File: src/rtl/ones_word_gen.sv
// Serial thermometer-code generator: shifts N ones into a word, one per clock.
// Controller/datapath split with start/rdy handshake and a one-cycle done pulse.
module ones_word_gen_dp #(
    parameter int R1_SIZE = 8,
    parameter int R2_SIZE = 4
) (
    input  logic               clk,
    input  logic               rst,
    input  logic               i_load,
    input  logic               i_shift_en,
    input  logic               i_dec_en,
    input  logic [R2_SIZE-1:0] i_count,
    output logic [R1_SIZE-1:0] o_data,
    output logic               o_zero
);
    localparam logic [R2_SIZE-1:0] MAXC = R2_SIZE'(R1_SIZE);

    logic [R1_SIZE-1:0] r_word;
    logic [R2_SIZE-1:0] r_cnt;
    logic [R2_SIZE-1:0] w_clamp;

    // Counts above the word width saturate at a full word of ones
    assign w_clamp = (i_count > MAXC) ? MAXC : i_count;

    always_ff @(posedge clk) begin
        if (rst) begin
            r_word <= '0;
            r_cnt  <= '0;
        end else begin
            if (i_load)
                r_word <= '0;
            else if (i_shift_en)
                r_word <= {r_word[R1_SIZE-2:0], 1'b1};

            if (i_load)
                r_cnt <= w_clamp;
            else if (i_dec_en)
                r_cnt <= r_cnt - R2_SIZE'(1);
        end
    end

    assign o_data = r_word;
    assign o_zero = (r_cnt == '0);
endmodule

module ones_word_gen_ctrl (
    input  logic clk,
    input  logic rst,
    input  logic i_start,
    input  logic i_zero,
    output logic o_rdy,
    output logic o_done,
    output logic o_load,
    output logic o_shift_en,
    output logic o_dec_en
);
    typedef enum logic {
        S_IDLE = 1'b0,
        S_RUN  = 1'b1
    } state_t;

    state_t r_state;
    logic   r_done;

    always_ff @(posedge clk) begin
        if (rst) begin
            r_state <= S_IDLE;
            r_done  <= 1'b0;
        end else begin
            r_done <= 1'b0;
            unique case (r_state)
                S_IDLE: begin
                    if (i_start)
                        r_state <= S_RUN;
                end
                S_RUN: begin
                    if (i_zero) begin
                        r_state <= S_IDLE;
                        r_done  <= 1'b1;
                    end
                end
            endcase
        end
    end

    assign o_rdy      = (r_state == S_IDLE);
    assign o_done     = r_done;
    assign o_load     = o_rdy & i_start;
    assign o_shift_en = (r_state == S_RUN) & ~i_zero;
    assign o_dec_en   = o_shift_en;
endmodule

module ones_word_gen #(
    parameter int R1_SIZE = 8,
    parameter int R2_SIZE = 4
) (
    input  logic               clk,
    input  logic               rst,
    input  logic               start,
    input  logic [R2_SIZE-1:0] count,
    output logic [R1_SIZE-1:0] data,
    output logic               rdy,
    output logic               done
);
    logic w_load;
    logic w_shift_en;
    logic w_dec_en;
    logic w_zero;

    ones_word_gen_ctrl u_ctrl (
        .clk        (clk),
        .rst        (rst),
        .i_start    (start),
        .i_zero     (w_zero),
        .o_rdy      (rdy),
        .o_done     (done),
        .o_load     (w_load),
        .o_shift_en (w_shift_en),
        .o_dec_en   (w_dec_en)
    );

    ones_word_gen_dp #(
        .R1_SIZE (R1_SIZE),
        .R2_SIZE (R2_SIZE)
    ) u_dp (
        .clk        (clk),
        .rst        (rst),
        .i_load     (w_load),
        .i_shift_en (w_shift_en),
        .i_dec_en   (w_dec_en),
        .i_count    (count),
        .o_data     (data),
        .o_zero     (w_zero)
    );
endmodule

File: config.mk
export PLATFORM = ihp-sg13g2
export DESIGN_NAME = ones_word_gen
export DESIGN_NICKNAME = d
export VERILOG_FILES = /design/src/rtl/ones_word_gen.sv
export SDC_FILE = /design/constraint.sdc
export NUM_CORES = 1
export LEC_CHECK = 0
export BUFFER_PORTS_ARGS = -buffer_cell sg13g2_buf_4
export CAP_MARGIN = 20
export CORE_AREA = 35 35 98 101
export CTS_BUF_LIST = sg13g2_buf_16
export DETAILED_ROUTE_END_ITERATION = 12
export DIE_AREA = 0 0 133 136
export HOLD_SLACK_MARGIN = 0.08
export MAX_ROUTING_LAYER = Metal4
export SYNTH_ARGS = -nofsm -noshare
export SYNTH_HDL_FRONTEND = slang
export SYNTH_SLANG_ARGS = --single-unit
export TNS_END_PERCENT = 1
File: constraint.sdc
create_clock -name clk -period 1.4 [get_ports clk]
set_input_delay 0.28 -clock clk [delete_from_list [all_inputs] [get_ports clk]]
set_output_delay 0.28 -clock clk [all_outputs]
set_load 0.005 [all_outputs]
File: ihp-sg13g2_excerpts/config.mk
# From ihp-sg13g2/config.mk (excerpt)
# A value set with ?= is a default, which the design's own settings replace.
export DONT_USE_CELLS += \
sg13g2_lgcp_1 \
sg13g2_sighold \
sg13g2_slgcp_1 \
sg13g2_dfrbp_2
export CORE_MARGIN ?= 17.5
export PLACE_DENSITY ?= 0.65
export MIN_ROUTING_LAYER    ?= Metal2
export MAX_ROUTING_LAYER    ?= Metal5
File: ihp-sg13g2_excerpts/tech.lef
# From ihp-sg13g2/lef/sg13g2_tech.lef (excerpt)
LAYER Metal1
  TYPE ROUTING ;
  DIRECTION HORIZONTAL ;
  PITCH 0.42 ;
  WIDTH 0.16 ;
END Metal1
LAYER Metal2
  TYPE ROUTING ;
  DIRECTION VERTICAL ;
  PITCH 0.48 ;
  WIDTH 0.20 ;
END Metal2
LAYER Metal3
  TYPE ROUTING ;
  DIRECTION HORIZONTAL ;
  PITCH 0.42 ;
  WIDTH 0.20 ;
END Metal3
LAYER Metal4
  TYPE ROUTING ;
  DIRECTION VERTICAL ;
  PITCH 0.48 ;
  WIDTH 0.20 ;
END Metal4
LAYER Metal5
  TYPE ROUTING ;
  DIRECTION HORIZONTAL ;
  PITCH 0.42 ;
  WIDTH 0.20 ;
END Metal5
# From ihp-sg13g2/lef/sg13g2_stdcell.lef (excerpt)
SITE CoreSite
  CLASS CORE ;
  SIZE 0.48 BY 3.78 ;
END CoreSite
File: ihp-sg13g2_excerpts/setRC.tcl
# From ihp-sg13g2/setRC.tcl (excerpt)
# kohm/um and pF/um, for estimates until the routed wires are extracted.
set_layer_rc -layer Metal2 -resistance 2.53519E-03 -capacitance 1.69121E-04
set_layer_rc -layer Metal3 -resistance 1.54329E-03 -capacitance 1.82832E-04
set_layer_rc -layer Metal4 -resistance 6.31424E-04 -capacitance 1.66454E-04
set_layer_rc -layer Metal5 -resistance 6.84051E-04 -capacitance 8.57431E-05
set_wire_rc -signal -resistance 2.07259E-03 -capacitance 1.73072E-04
set_wire_rc -clock -resistance 2.48603E-03 -capacitance 1.44812E-04
File: ihp-sg13g2_excerpts/cells.lib
/* Excerpt of the cell library that the flow read, with its values unchanged. It holds, for a
   selection of cell families, the type with the most instances after synthesis (run 1). It also
   covers part of the worst setup path after layout (run 1). Some of that path's arcs have their
   delay table, in full. Of an arc's conditions, only those that set its delay on the path are kept.
   The other tables are samples, cut to their first index points. Other cells, attributes and tables
   are omitted. */
/* ihp-sg13g2/lib/sg13g2_stdcell_typ_1p20V_25C.lib */
library (sg13g2_stdcell_typ_1p20V_25C) {
  delay_model : table_lookup;
  capacitive_load_unit (1,pf);
  leakage_power_unit : "1pW";
  time_unit : "1ns";
  voltage_unit : "1V";
  nom_temperature : 25;
  nom_voltage : 1.2;
  operating_conditions (sg13g2_stdcell_typ_1p20V_25C) {
    process : 1;
    temperature : 25;
    voltage : 1.2;
  }
  power_lut_template (POWER_7x7ds1) {
    variable_1 : input_transition_time;
    variable_2 : total_output_net_capacitance;
  }
  lu_table_template (TIMING_DELAY_7x7ds1) {
    variable_1 : input_net_transition;
    variable_2 : total_output_net_capacitance;
  }
  power_lut_template (passive_POWER_7x1ds1) {
    variable_1 : input_transition_time;
  }
  cell (sg13g2_a21o_2) {
    area : 14.5152;
    pin (X) {
      direction : "output";
      function : "((A1*A2)+B1)";
      timing () {
        related_pin : "A2";
        timing_sense : positive_unate;
        timing_type : combinational;
        when : "!B1";
        cell_rise (TIMING_DELAY_7x7ds1) {
          index_1 ("0.0186, 0.0966, 0.174, 0.3294, 0.6408, 1.263, 2.5074");
          index_2 ("0.001, 0.0468, 0.078, 0.1296, 0.216, 0.36, 0.6");
          values ( \
            "0.0900747, 0.167416, 0.211549, 0.283616, 0.403707, 0.603208, 0.934935", \
            "0.124156, 0.202096, 0.246234, 0.318293, 0.438209, 0.637695, 0.969691", \
            "0.149722, 0.229063, 0.273381, 0.345436, 0.465369, 0.66495, 0.996824", \
            "0.188454, 0.271042, 0.315094, 0.387195, 0.507055, 0.706463, 1.0386", \
            "0.245533, 0.334261, 0.378575, 0.450272, 0.570085, 0.769418, 1.10161", \
            "0.321702, 0.424072, 0.469333, 0.54099, 0.65999, 0.859163, 1.19016", \
            "0.418851, 0.542019, 0.590278, 0.66265, 0.783008, 0.982274, 1.31298" \
          );
        }
      }
    }
    pin (A1) {
      direction : "input";
      capacitance : 0.00289873;
      rise_capacitance : 0.00286464;
      fall_capacitance : 0.00293283;
    }
    pin (A2) {
      direction : "input";
      capacitance : 0.00289238;
      rise_capacitance : 0.00291945;
      fall_capacitance : 0.00286531;
    }
    pin (B1) {
      direction : "input";
      capacitance : 0.00274853;
      rise_capacitance : 0.00279527;
      fall_capacitance : 0.00270179;
    }
  }
  cell (sg13g2_and2_1) {
    area : 9.072;
    cell_leakage_power : 137.61;
    pin (X) {
      direction : "output";
      function : "(A*B)";
    }
    pin (A) {
      direction : "input";
      capacitance : 0.00254256;
      rise_capacitance : 0.00254437;
      fall_capacitance : 0.00254074;
    }
    pin (B) {
      direction : "input";
      capacitance : 0.00253612;
      rise_capacitance : 0.0025895;
      fall_capacitance : 0.00248274;
    }
  }
  cell (sg13g2_dfrbpq_1) {
    area : 48.9888;
    cell_leakage_power : 510.516;
    pin (Q) {
      direction : "output";
      function : "IQ";
      timing () {
        related_pin : "CLK";
        timing_sense : non_unate;
        timing_type : rising_edge;
        cell_fall (TIMING_DELAY_7x7ds1) {
          index_1 ("0.0186, 0.0966, 0.174, 0.3294, 0.6408, 1.263, 2.5074");
          index_2 ("0.001, 0.0234, 0.039, 0.0648, 0.108, 0.18, 0.3");
          values ( \
            "0.154285, 0.209118, 0.243731, 0.300859, 0.396453, 0.555453, 0.820278", \
            "0.191894, 0.246853, 0.281603, 0.338701, 0.434144, 0.593605, 0.857955", \
            "0.217177, 0.272107, 0.306819, 0.363899, 0.459339, 0.618299, 0.883161", \
            "0.253708, 0.308658, 0.343414, 0.400468, 0.495945, 0.654813, 0.919667", \
            "0.304544, 0.359502, 0.394272, 0.451322, 0.546755, 0.705678, 0.97054", \
            "0.373717, 0.428682, 0.463415, 0.520528, 0.615938, 0.774976, 1.03977", \
            "0.460282, 0.51517, 0.549932, 0.607023, 0.702482, 0.861511, 1.12629" \
          );
        }
      }
    }
    pin (CLK) {
      direction : "input";
      capacitance : 0.00276968;
      rise_capacitance : 0.00296935;
      fall_capacitance : 0.00253673;
      internal_power () {
        rise_power (passive_POWER_7x1ds1) {
          index_1 ("0.0186, 0.0966");
          values ( \
            "0.0110468, 0.0106605" \
          );
        }
      }
    }
    pin (D) {
      direction : "input";
      capacitance : 0.00141962;
      rise_capacitance : 0.00140953;
      fall_capacitance : 0.00142972;
    }
    pin (RESET_B) {
      direction : "input";
      capacitance : 0.00508666;
      rise_capacitance : 0.00509659;
      fall_capacitance : 0.00507838;
    }
    ff (IQ,IQN) {
      clear : "RESET_B'";
      clocked_on : "CLK";
      next_state : "D";
    }
  }
  cell (sg13g2_mux2_1) {
    area : 18.144;
    cell_leakage_power : 246.339;
    pin (X) {
      direction : "output";
      function : "(!S*A0)+(S*A1)";
      internal_power () {
        related_pin : "S";
        rise_power (POWER_7x7ds1) {
          index_1 ("0.0186, 0.0966");
          index_2 ("0.001, 0.0234");
          values ( \
            "0.00907677, 0.00945737", \
            "0.00898543, 0.00934673" \
          );
        }
      }
    }
    pin (A0) {
      direction : "input";
      capacitance : 0.00278055;
      rise_capacitance : 0.00282301;
      fall_capacitance : 0.00273808;
    }
    pin (A1) {
      direction : "input";
      capacitance : 0.00288461;
      rise_capacitance : 0.0029269;
      fall_capacitance : 0.00284232;
    }
    pin (S) {
      direction : "input";
      capacitance : 0.00505031;
      rise_capacitance : 0.00509659;
      fall_capacitance : 0.00500403;
    }
  }
  cell (sg13g2_mux2_2) {
    area : 19.9584;
    pin (X) {
      direction : "output";
      function : "(!S*A0)+(S*A1)";
      timing () {
        related_pin : "S";
        timing_sense : negative_unate;
        timing_type : combinational;
        when : "(A0 * !A1)";
        cell_fall (TIMING_DELAY_7x7ds1) {
          index_1 ("0.0186, 0.0966, 0.174, 0.3294, 0.6408, 1.263, 2.5074");
          index_2 ("0.001, 0.0468, 0.078, 0.1296, 0.216, 0.36, 0.6");
          values ( \
            "0.15996, 0.238554, 0.27659, 0.335951, 0.43254, 0.592519, 0.858846", \
            "0.193317, 0.272163, 0.310003, 0.369416, 0.466192, 0.626262, 0.892759", \
            "0.214624, 0.293276, 0.331283, 0.390525, 0.48729, 0.647503, 0.913652", \
            "0.245266, 0.323874, 0.36169, 0.42102, 0.517797, 0.677954, 0.944068", \
            "0.28999, 0.36845, 0.406695, 0.465923, 0.56268, 0.722743, 0.98889", \
            "0.352524, 0.431608, 0.469421, 0.528779, 0.62552, 0.785975, 1.05203", \
            "0.437078, 0.517357, 0.555379, 0.61486, 0.71183, 0.872073, 1.13843" \
          );
        }
      }
    }
    pin (A0) {
      direction : "input";
      capacitance : 0.00277208;
      rise_capacitance : 0.00281155;
      fall_capacitance : 0.0027326;
    }
    pin (A1) {
      direction : "input";
      capacitance : 0.00287527;
      rise_capacitance : 0.00291488;
      fall_capacitance : 0.00283566;
    }
    pin (S) {
      direction : "input";
      capacitance : 0.00504218;
      rise_capacitance : 0.0050886;
      fall_capacitance : 0.00499575;
    }
  }
}
# After elaboration in Yosys (flattened, before gate mapping)
# Index checks and enable logic that the tools add are counted.
[totals] word_cells=21 out_inout_bits=10 input_bits=7 regBits=14
[op_classes] mux=7 magnitude_cmp=1 n_addsub=1 bitwise_logic=4 reduce_logical=4
[op_table] cell="4-bit two-way mux" n=3
[op_table] cell="4-bit greater-than comparator (second input constant)" n=1
[op_table] cell="4-bit logical NOT" n=1
[op_table] cell="2-bit OR reduction" n=2
[op_table] cell="4-bit by 1-bit subtractor with 4-bit output (second input constant)" n=1
[op_table] cell="1-bit two-way mux" n=3
[op_table] cell="1-bit bitwise AND" n=2
[op_table] cell="1-bit NOT" n=2
[op_table] cell="1-bit case mux with 2 select lines" n=1
[op_table] cell="2-bit nonzero test" n=1

# Depth between registers and ports, before layout
# Gate-level depths: netlist (run 1).
[depth] word_depth=5 mapped_depth=5 depth_no_buf=4

# Cells and area by module
# Synthesis (run 1) repeated with hierarchy kept, for this count alone.
[unflattened] hier_cells=72 hier_area_um2=1217.5
[modules_own_cells] mod="ones_word_gen_dp" seq_area_each_um2=587.9 instances=1 cells_per_inst=61 area_each_um2=1048.7
[modules_own_cells] mod="ones_word_gen_ctrl" seq_area_each_um2=98.0 instances=1 cells_per_inst=11 area_each_um2=168.7

# Worst setup path after synthesis (run 1)
# OpenSTA, ideal clock, no wires.
[synth_path] path_kind="reg-to-reg" startpoint="register u_ctrl.r_state" endpoint="register u_dp.r_cnt[1]" period_less_slack_ns=0.870 slack_ns=0.530 t_arrival_ns=0.750 t_required_ns=1.280 n_path_buf=1 setup_ns=0.120 stages_incl_launch_ff=6 path_cell_list="dfrbpq_1 -> inv_1 -> a21o_2 -> buf_8 -> a221oi_1 -> nand2b_1"
[synth_via] elab_chain_len=3 word_cells_on_any_way=5 classes_between="mux: 1; bitwise: 3; reduce/logical: 1"
[synth_rtl] element="from (decl)" line_no="62" text="state_t r_state;"
[synth_rtl] element="from (signal assigned)" line_no="67" text="r_state <= S_IDLE;"
[synth_rtl] element="from (signal assigned)" line_no="74" text="r_state <= S_RUN;"
[synth_rtl] element="from (signal assigned)" line_no="78" text="r_state <= S_IDLE;"
[synth_rtl] element="1-bit NOT (*)" line_no="86" text="assign o_rdy = (r_state == S_IDLE);"
[synth_rtl] element="net rdy" line_no="102" text="output logic rdy,"
[synth_rtl] element="1-bit bitwise AND (*)" line_no="88" text="assign o_load = o_rdy & i_start;"
[synth_rtl] element="4-bit two-way mux or 2-bit nonzero test (tied branches)"
[synth_rtl] element="to (signal assigned)" line_no="36" text="r_cnt <= w_clamp;"
[synth_rtl] element="to (signal assigned)" line_no="38" text="r_cnt <= r_cnt - R2_SIZE'(1);"
[synth_rtl] element="to (decl)" line_no="19" text="logic [R2_SIZE-1:0] r_cnt;"
# The timed path passes the listed nets; every way through them passes the cells marked *.
# A chain may end at the register's enable or synchronous reset.

# Final worst setup path (run 1)
[layout_path] startpoint="register u_dp.r_cnt[1]" endpoint="register u_dp.r_word[7] (netlist: u_dp.o_data[7])"
[layout_via] elab_chain_len=3
[layout_rtl] element="4-bit logical NOT" line_no="43" text="assign o_zero = (r_cnt == '0);"
[layout_rtl] element="1-bit NOT" line_no="89" text="assign o_shift_en = (r_state == S_RUN) & ~i_zero;"
[layout_rtl] element="1-bit bitwise AND" line_no="89"
[layout_rtl] element="to (signal assigned)" line_no="33" text="r_word <= {r_word[R1_SIZE-2:0], 1'b1};"
[layout_rtl] element="to (decl)" line_no="18" text="logic [R1_SIZE-1:0] r_word;"
# No other way between the ends.

# Use of the excerpt's cells after synthesis (run 1)
[synth_cells_by_type] cell="dfrbpq_1" n=14 area_um2=685.8
[synth_cells_by_type] cell="and2_1" n=10 area_um2=90.7
[synth_cells_by_type] cell="mux2_1" n=6 area_um2=108.9
[synth_cells_by_type] cell="mux2_2" n=1 area_um2=20.0
[synth_cells_by_type] cell="a21o_2" n=1 area_um2=14.5
[synth_cells_by_type] cell="other types (15)" n=30 area_um2=297.5
[synth_cells_by_type] cell="total" n=62 area_um2=1217.4

# Cell delays on the worst setup path of the routed design (run 1)
# With extracted wires. A load is pins plus wire; the timer also models wire resistance, so a delay can differ from the table's value at that load.
[layout_path_start] path_kind="reg-to-reg" launch_clock_arrival_ns=0.1210
[layout_path_arcs] cell="dfrbpq_1" pins="CLK -> Q" edges="rise -> fall" input_wire_delay_ns=0.0000 in_slew_ns=0.0217 fanout=3 load_cap_pF=0.0147 arc_delay_ns=0.1893 out_arrival_ns=0.3103
[layout_path_arcs] cell="nor3_2" pins="A -> Y" edges="fall -> rise" input_wire_delay_ns=0.0001 in_slew_ns=0.0532 fanout=3 load_cap_pF=0.0125 arc_delay_ns=0.1325 out_arrival_ns=0.4428
[layout_path_arcs] cell="a21o_2" pins="A2 -> X" edges="rise -> rise" input_wire_delay_ns=0.0002 in_slew_ns=0.1156 fanout=4 load_cap_pF=0.0139 arc_delay_ns=0.1524 out_arrival_ns=0.5955
[layout_path_arcs] cell="buf_1" pins="A -> X" edges="rise -> rise" input_wire_delay_ns=0.0000 in_slew_ns=0.0456 fanout=8 load_cap_pF=0.0457 arc_delay_ns=0.1888 out_arrival_ns=0.7843
[layout_path_arcs] cell="mux2_2" pins="S -> X" edges="rise -> fall" input_wire_delay_ns=0.0005 in_slew_ns=0.1908 fanout=1 load_cap_pF=0.0031 arc_delay_ns=0.2215 out_arrival_ns=1.0063
[layout_path_arcs] cell="and2_1" pins="B -> X" edges="fall -> fall" input_wire_delay_ns=0.0000 in_slew_ns=0.0370 fanout=1 load_cap_pF=0.0018 arc_delay_ns=0.0721 out_arrival_ns=1.0784
[layout_capture] t_arrival_ns=1.0784 t_required_ns=1.4089 slack_ns=0.3305

==> results of run 1 <==
==> critical path: stages (launching register included) <==
cell and delay [ps]:
dfrbpq_1 190, nor3_2 130, a21o_2 150, buf_1 190
mux2_2 220, and2_1 70
==> final cells by class <==
class,count,area (sq um)
Tie cell,14,102
Inverter,2,10.9
Timing Repair Buffer,18,247
Sequential cell,14,686
Fill cell,242,2130
Clock buffer,3,136
Multi-Input combinational cell,44,490
==> metal layers <==
metal,global-route usage (%),up-vias,routed length [um]
Metal1,-,275,-
Metal2,4.67,191,1260
Metal3,2.79,2,900
Metal4,0,0,7
Metal5,-,-,0
==> state kept, by name, summed over array words and instances (netlist names) <==
signal	count
u_ctrl.r_state	1
u_dp.o_data	8
u_dp.r_cnt	4
u_ctrl.o_done	1
==> power groups by stage <==
stage          sequential, mW  clock, mW  combinational (mW)
6_report                0.571      0.420              0.0767
3_5_place_dp            0.575          0              0.0772
3_3_place_gp            0.575          0              0.0754
5_1_grt                 0.572      0.444              0.0856
4_1_cts                 0.571      0.428              0.0776
2_1_floorplan           0.573          0              0.0544
==> layout by cell type (no fill, tap or decap) <==
master	n
a21o_2	1
a21oi_1	3
a221oi_1	3
a22oi_1	1
and2_1	10
buf_1	2
buf_16	3
buf_4	16
dfrbpq_1	14
inv_1	2
mux2_1	6
mux2_2	1
nand2_1	3
nand2b_1	6
nand3_1	1
nand3b_1	1
nor2_1	4
nor2b_2	1
nor3_2	1
o21ai_1	1
or2_1	1
tiehi	14
==> through the flow <==
| step | hold WS [ps] | utilization (%) | setup slack, ps | cells | instance area, sq um |
|---|---|---|---|---|---|
| global placement | 312 | 40.4 | 368 | 92 | 1530 |
| finish | 311 | 43.9 | 330 | 95 | 1670 |
| CTS | 308 | 43.9 | 329 | 95 | 1670 |
| global route | 319 | 43.9 | 266 | 95 | 1670 |
| detailed placement | 317 | 40.4 | 334 | 92 | 1530 |
| floorplan | 288 | - | 530 | 75 | 1310 |
==> final timing paths <==
kind / depth (start not counted) / to
worst max-delay path: 5 / u_dp.o_data[7]
worst min-delay path: 2 / u_ctrl.r_state
worst max register to register: 5 / u_dp.o_data[7]
worst min register to register: 2 / u_dp.r_cnt[2]
==> cell families (layout without fill, tap and decap cells) <==
| kind of cell | count (synthesis) | in the layout |
|---|---|---|
| multiplexers | 7 | 7 |
| buffers and inverters | 3 | 23 |
| AND/OR/NAND/NOR | 28 | 28 |
| AO/OA/AOI/OAI | 9 | 9 |
| flip-flops | 14 | 14 |
| other | 1 | 14 |
==> results.toml, run 1 <==
[synthesis]
synth_comb_area_leader = "simple AND/OR/NAND/NOR gates"
seq_area_frac_synth_pct = 56.3
syn_inst = 62
muxShareOfSynthArea_pct = 10.6
synth-simple-area-share_pct = 21.0
yosysMostFrequentCell = "dfrbpq_1"
synthTopCellsByCount = "14 x dfrbpq_1, 10 x and2_1, 6 x mux2_1, 6 x nand2b_1, 4 x nor2_1"
synth_xor_area_share_pct = 0
yosys-top-cells-area = "dfrbpq_1 56%, mux2_1 8.9%, and2_1 7.5%"
ys_ff_latch = 14
yosysTopAreaCell = "dfrbpq_1"
syn_area_sq_um = 1220
synth_area_per_cell_sq_um = 19.6
synth_top_area_share_pct = 56.3
synth_compound_area_share_pct = 8.64
synth_cell_type_count = 20
yosys_warnings = 1
ys.flop_type = "dfrbpq_1"

[die]
start_util_pct = 32.0
core-area_sq_um = 3800
fp.dieH_um = 136
rows = 16
die_width_um = 133
pin_count = 17
die-area_sq_um = 18100
taps = 0

[critical_path]
worstSetupPathType = "flop to flop"
critPathLaunch = "u_dp.r_cnt[1]"
end_kind = "flop"
crit_required_ps = 1410
reg2reg_slack_ps = 330
worstPathArrival_ps = 1080
path_max_fanout = 8
cp-start-kind = "flop"
r2r-start = "u_dp.r_cnt[1]"

[routing]
vias = 468
drcViolationCount = 0
drt-vias-per-instance = 4.93
wl_per_cell_um = 22.8
ant_nets = 0
routed_wl_mm = 2.17
drt_iter0_markers = 9
dr.pass1.iters = 2

[timing]
slew_headroom_pct = 92.4
fin_crit_sh_pct = 76.4
post-route-min-period_ps = 1070
hold_viol = 0
fin_skew_ps = 0.442
tns_ps = 0
setup_viol = 0
worst_pin_slew_ps = 191
slew_viol_final = 0
rsz0062_at_grt = "false"
drv_fanout = 0
fmax_mhz = 935

[clocking]
cts_buffers = 3
cts_setup_buffers = 0
h-tree-depth = 1
tritoncts = "built"
cts.sink_count = 14
holdBufCountCts = 0
cts_root_buf = "buf_16"
cts_resized = 0
clk_path_buf_depth = 2
clk_pin_slew_ps = 20
clk_latency_ps = 120

[power_and_ir_drop]
p_switching_mw = 0.153
p_leak_nw = 142
internal-power_mw = 0.915
finalPower_mw = 1.07
power_density_nw_per_um2 = 639
power.share.combinational_pct = 7.2
seqPwrFrac_pct = 53.5
ir_drop_uv = 4480
pwr-share-clk_pct = 39.3
switching_share_pct = 14.3

[global_route]
grt_antenna_before_repair = 0
grt_util_all_layers_pct = 2.51
grt_pass1_vias = 519
grt-ovfl-total = 0
grt_pass1_wl_mm = 3.46
grt_max_degree = 9

[placed_design]
portBuffers = 16
dp_hpwl_mm = 1.83
globalplace.congestion = 0.571

[layout]
num_antenna_cells = 0
area_growth_pct = 37.3
fin_nets = 104
drive_gt1_share_pct = 24.2

[run_status]
status = "complete, no violations"

[hold_path]
hp-class = "primary input to flop"
hold_start = "rst"

[run]
drv_cap = 0
(Power assumes the default switching activity.)
==> inputs of run 2 (changes only) <==
--- a/config.mk
+++ b/config.mk
@@ -5,6 +5,7 @@
 export SDC_FILE = /design/constraint.sdc
 export NUM_CORES = 1
 export LEC_CHECK = 0
+export ABC_AREA = 1
 export BUFFER_PORTS_ARGS = -buffer_cell sg13g2_buf_4
 export CAP_MARGIN = 20
 export CORE_AREA = 35 35 98 101
==> constraint.sdc (replaced) <==
create_clock -name clk -period 0.9 [get_ports clk]
set_input_delay 0.18 -clock clk [delete_from_list [all_inputs] [get_ports clk]]
set_output_delay 0.18 -clock clk [all_outputs]
set_load 0.005 [all_outputs]
==> run 2 against run 1 <==
Against the previous run:
- non-clock buffer count grew 14
- largest cell class unchanged
- synthesized cell count grew 37%
- highest routed layer unchanged
- worst hold slack lost 100 ps
- core utilization grew 4.4 points
- critical endpoint is now u_dp.o_data[4]
- wire length grew 19%
- clock skew is essentially flat
==> results.toml, run 2 <==
[run_status]
status = "complete, no violations"

[synthesis]
synthTopCellsByCount = "14 x dfrbpq_1, 14 x inv_1, 11 x nand2_1"
synth_cell_type_count = 16
synth_top_area_share_pct = 53.5
synth_area_per_cell_sq_um = 15.1
syn_area_sq_um = 1280
ys_ff_latch = 14
seq_area_frac_synth_pct = 53.5
ys.flop_type = "dfrbpq_1"
yosys-top-cells-area = "dfrbpq_1 54%, a21oi_1 6.4%, o21ai_1 6.4%"
yosys_warnings = 1
yosysTopAreaCell = "dfrbpq_1"
syn_inst = 85

[hold_path]
hp-class = "primary input to flop"

[global_route]
grt_antenna_before_repair = 0
grt_pass1_wl_mm = 4.05
grt-ovfl-total = 0
grt_pass1_vias = 675
grt_max_degree = 9
grt_util_all_layers_pct = 2.89

[critical_path]
cp-start-kind = "flop"
reg2reg_slack_ps = 20
end_kind = "flop"
crit_required_ps = 900
worstPathArrival_ps = 880
worstSetupPathType = "flop to flop"
path_max_fanout = 8

[power_and_ir_drop]
finalPower_mw = 1.90
p_switching_mw = 0.351
pwr-share-clk_pct = 34.7
power_density_nw_per_um2 = 1030
power.share.combinational_pct = 15.4
ir_drop_uv = 3450
p_leak_nw = 133
switching_share_pct = 18.5
seqPwrFrac_pct = 50.0
internal-power_mw = 1.55

[routing]
wl_metal2_mm = 1.22
drcViolationCount = 0
vias = 631
drt-vias-per-instance = 4.78
routed-wl-metal3_mm = 1.35
routed_wl_mm = 2.58
metal4_length_um = 15
dr.pass1.iters = 4
drt_iter0_markers = 17
wl_per_cell_um = 19.5
ant_nets = 0

[die]
taps = 0
die-area_sq_um = 18100
rows = 16
start_util_pct = 33.7
fp.dieH_um = 136
pin_count = 17
core-area_sq_um = 3800
die_width_um = 133

[layout]
drive_gt1_share_pct = 21.2
area_growth_pct = 43.6
fin_cells = 132
fin_nets = 141
largest_register_ff_count = 8
num_antenna_cells = 0
mostFrequentLayoutCell = "buf_4"
layout_common_cells = "16 x buf_4, 14 x inv_1, 14 x buf_1, 14 x dfrbpq_1, 14 x tiehi"
post-route-util_pct = 48.4

[placed_design]
globalplace.congestion = 0.593
portBuffers = 16
dp.cells = 127
dp_hpwl_mm = 2.17

[clocking]
tritoncts = "built"
clk_path_buf_depth = 2
holdBufCountCts = 0
cts_root_buf = "buf_16"
clk_latency_ps = 120
clk_pin_slew_ps = 20
h-tree-depth = 1
cts_buffers = 3
cts.sink_count = 14

[run]
drv_cap = 0

[timing]
fin_skew_ps = 0.372
worst_pin_slew_ps = 193
fmax_mhz = 1140
fin_crit_sh_pct = 97.2
post-route-min-period_ps = 875
setup_viol = 0
slew_viol_final = 0
hold_viol = 0
drv_fanout = 0
rsz0062_at_grt = "true"
slew_headroom_pct = 92.3
timing.hold.ws_ps = 207
[run 2: changes by cell type after synthesis, moves of 3 or more]
cell	change
nand2b_1	-6
nor2_1	+5
a221oi_1	-3
a21oi_2	+3
nand3_1	+4
o21ai_1	+8
mux2_1	-6
nand2_1	+8
a21oi_1	+6
and2_1	-10
inv_1	+12
[run 2: final timing paths]
| kind | from | to | cells after the start |
|---|---|---|---|
| worst max register to register | u_dp.r_cnt[0] | u_dp.o_data[4] | 6 |
| worst max-delay path | u_dp.r_cnt[0] | u_dp.o_data[4] | 6 |
| worst min-delay path | rst | u_ctrl.r_state | 2 |
| worst min register to register | u_dp.o_data[7] | u_dp.o_data[7] | 2 |
[run 2: routing by layer]
| metal | up-vias | global-route usage (%) | part of all wire, % |
|---|---|---|---|
| Metal1 | 361 | - | - |
| Metal2 | 264 | 4.54 | 47 |
| Metal3 | 6 | 3.85 | 52 |
| Metal4 | 0 | 0 | 0.58 |
| Metal5 | - | - | 0 |
[run 2: final cells by class]
| type | instances | area, sq um |
|---|---|---|
| flip-flops and latches | 14 | 686 |
| repair buffers | 32 | 352 |
| tie cells | 14 | 102 |
| inverters | 15 | 83.5 |
| clock buffers | 3 | 136 |
| multi-input cells | 54 | 481 |
| fillers | 230 | 1960 |
[run 2: kinds of logic after synthesis]
| family | synth area share, % |
|---|---|
| flops | 53.5 |
| simple gates | 20.3 |
| xor+xnor | 1.13 |
| other cells | 0.567 |
| buf+inv | 8.36 |
| compound gates | 16.1 |
[run 2: worst max-delay path, stage by stage (launching register included)]
cell	delay [ps]
dfrbpq_1	180
nor2_2	60
nand3_1	130
nand2_2	110
buf_2	130
o21ai_1	80
a21oi_2	60
[run 2: power groups by stage]
stage / clock [mW] / sequential [mW] / combinational (mW)
final: 0.657 / 0.947 / 0.292
after global routing: 0.692 / 0.953 / 0.332
after CTS: 0.669 / 0.948 / 0.291
after detailed placement: 0 / 0.954 / 0.284
after global placement: 0 / 0.953 / 0.278
after floorplan: 0 / 0.952 / 0.162
[run 2: repair_timing]
item / 4_1_cts / 5_1_grt
resized for setup: 0 / 0
setup buffers: 1 / 1
pin swaps: 0 / 1
setup endpoints to repair: 10 / 11
[run 2: through the flow]
step | instance area (sq um) | setup slack, ps | setup TNS, ps
after detailed placement | 1690 | -21.3 | -74.3
after floorplan | 1380 | -6.70 | -20.1
final | 1840 | 25.0 | 0
after CTS | 1830 | 16.8 | 0
after global placement | 1690 | 20.5 | 0
after global routing | 1840 | -46.7 | -393
==> inputs of run 3 (changes only) <==
--- a/config.mk
+++ b/config.mk
@@ -14,7 +14,9 @@
 export DIE_AREA = 0 0 133 136
 export HOLD_SLACK_MARGIN = 0.08
 export MAX_ROUTING_LAYER = Metal4
+export RECOVER_POWER = 50
 export SYNTH_ARGS = -nofsm -noshare
 export SYNTH_HDL_FRONTEND = slang
+export SYNTH_HIERARCHICAL = 1
 export SYNTH_SLANG_ARGS = --single-unit
 export TNS_END_PERCENT = 1
==> constraint.sdc (replaced) <==
create_clock -name clk -period 0.83 [get_ports clk]
set_input_delay 0.166 -clock clk [delete_from_list [all_inputs] [get_ports clk]]
set_output_delay 0.166 -clock clk [all_outputs]
set_load 0.005 [all_outputs]
==> run 3 against run 2 <==
Against the previous run:
- the flow now finishes with violations (setup timing)
- core utilization increased by 1.4 points
- via count down 6.2%
- critical path depth rose by 4
- clock skew rose by 0.50 ps
- clock power grew 8.5%
- critical endpoint is now u_dp/r_cnt[0]
==> results.toml, run 3 <==
[timing]
fin_ws_ps = -112
worst_pin_slew_ps = 159
fin_skew_ps = 0.876
fin_crit_sh_pct = 114
rsz0062_at_grt = "true"
timing.hold.ws_ps = 201
setup_viol = 12
hold_viol = 0
post-route-min-period_ps = 942
fmax_mhz = 1060
tns_ps = -883
slew_viol_final = 0
slew_headroom_pct = 93.7
drv_fanout = 0

[clocking]
tritoncts = "built"
h-tree-depth = 1
clk_pin_slew_ps = 20
clk_path_buf_depth = 2
cts_root_buf = "buf_16"
clk_latency_ps = 120
cts.sink_count = 14
cts_buffers = 3
holdBufCountCts = 0

[synthesis]
syn_area_sq_um = 1260
yosys-top-cells-area = "dfrbpq_1 54%, a21oi_1 9.4%, o21ai_1 6.5%"
seq_area_frac_synth_pct = 54.5
yosys_warnings = 5
ys_ff_latch = 14
ys.flop_type = "dfrbpq_1"
syn_inst = 81
synthTopCellsByCount = "14 x dfrbpq_1, 14 x inv_1, 13 x a21oi_1, 9 x o21ai_1, 5 x nand2_1"
synth_cell_type_count = 17
synth_area_per_cell_sq_um = 15.5
synth_top_area_share_pct = 54.5
yosysTopAreaCell = "dfrbpq_1"

[die]
taps = 0
rows = 16
core-area_sq_um = 3800
fp.dieH_um = 136
die_width_um = 133
pin_count = 17
start_util_pct = 33.1
die-area_sq_um = 18100

[power_and_ir_drop]
p_leak_nw = 131
ir_drop_uv = 7210
power_density_nw_per_um2 = 1080
finalPower_mw = 2.05

[critical_path]
cp-start-kind = "flop"
path_max_fanout = 4
worstSetupPathType = "flop to flop"
worstPathArrival_ps = 940
end_kind = "flop"
crit_required_ps = 830

[global_route]
grt_max_degree = 9
grt_antenna_before_repair = 0
grt_pass1_wl_mm = 3.87
grt_util_all_layers_pct = 2.71
grt_pass1_vias = 628
grt-ovfl-total = 0

[routing]
routed-wl-metal3_mm = 1.16
wl_metal2_mm = 1.28
drcViolationCount = 0
ant_nets = 0
drt_iter0_markers = 10
wl_per_cell_um = 18.5
dr.pass1.iters = 2
routed_wl_mm = 2.45
metal4_length_um = 0
drt-vias-per-instance = 4.48
vias = 592

[layout]
layout_common_cells = "19 x buf_1, 14 x tiehi, 13 x a21oi_1"
stdcell_area_sq_um = 1890
area_growth_pct = 50.4
mostFrequentLayoutCell = "buf_1"
num_antenna_cells = 0
drive_gt1_share_pct = 28.0
post-route-util_pct = 49.8
largest_register_ff_count = 8
fin_nets = 140
fin_cells = 132

[hold_path]
hp-class = "primary input to flop"

[placed_design]
dp_hpwl_mm = 2.04
dp.cells = 124
globalplace.congestion = 0.601
portBuffers = 16
place_area_sq_um = 1710
dp_slack_ps = -134

[run_status]
violations = "setup timing"
status = "finished, violations left"

[run]
drv_cap = 0
[run 3: cell count changes after synthesis, moves of 2 or more]
cell / previous run / this run
nand2_1: 11 / 5
nor3_1: 2 / 0
a21oi_1: 9 / 13
nand2_2: 1 / 3
nor2_1: 9 / 3
nor2_2: 2 / 4
nor2b_1: 2 / 0
inv_4: 0 / 2
[run 3: worst paths after layout]
path	startpoint	end	slack, ps	cells after the start
hold reg to reg	u_dp/o_data[0]	u_dp/o_data[0]	300	2
setup / recovery	u_dp/r_cnt[0]	u_dp/r_cnt[0]	-110	10
hold / removal	rst	u_dp/r_cnt[3]	200	2
setup reg to reg	u_dp/r_cnt[0]	u_dp/r_cnt[0]	-110	10
[run 3: layout make-up]
class | count | area, sq um
Clock buffer | 3 | 136
Clock inverter | 1 | 5.44
Fill cell | 227 | 1910
Inverter | 18 | 132
Multi-Input combinational cell | 45 | 434
Sequential cell | 14 | 691
Tie cell | 14 | 102
Timing Repair Buffer | 37 | 394
[run 3: critical path, stage by stage (launching register included)]
cell and delay [ps]:
dfrbpq_2 180, nor2_2 60, nand3_1 120, inv_2 60
inv_4 30, nand2_2 40, inv_4 30, nor2_2 70
buf_2 100, a221oi_1 40, nor2_1 80
[run 3: routing by layer]
layer   vias up  global-route usage [%]  share of wire, %
Metal1      357                       -                 -
Metal2      233                    4.61                52
Metal4        0                       0                 0
Metal5        -                       -                 0
Metal3        2                    3.32                48
[run 3: cells by family after synthesis]
group	share of synthesized area, %
AOI/OAI and AO/OA	19.3
and+or+nand+nor	14.8
buffers and inverters	10.2
DFF	54.5
other	1.15
[run 3: power by group]
part / internal (mW) / switching (mW)
registers: 0.995 / 0.0202
logic: 0.147 / 0.170
clock network: 0.530 / 0.184
[run 3: what timing repair did]
item / in CTS / in global routing
pin swaps: 3 / 7
gates resized for setup: 3 / 4
endpoints found under the setup margin: 12 / 12
setup buffers: 1 / 3
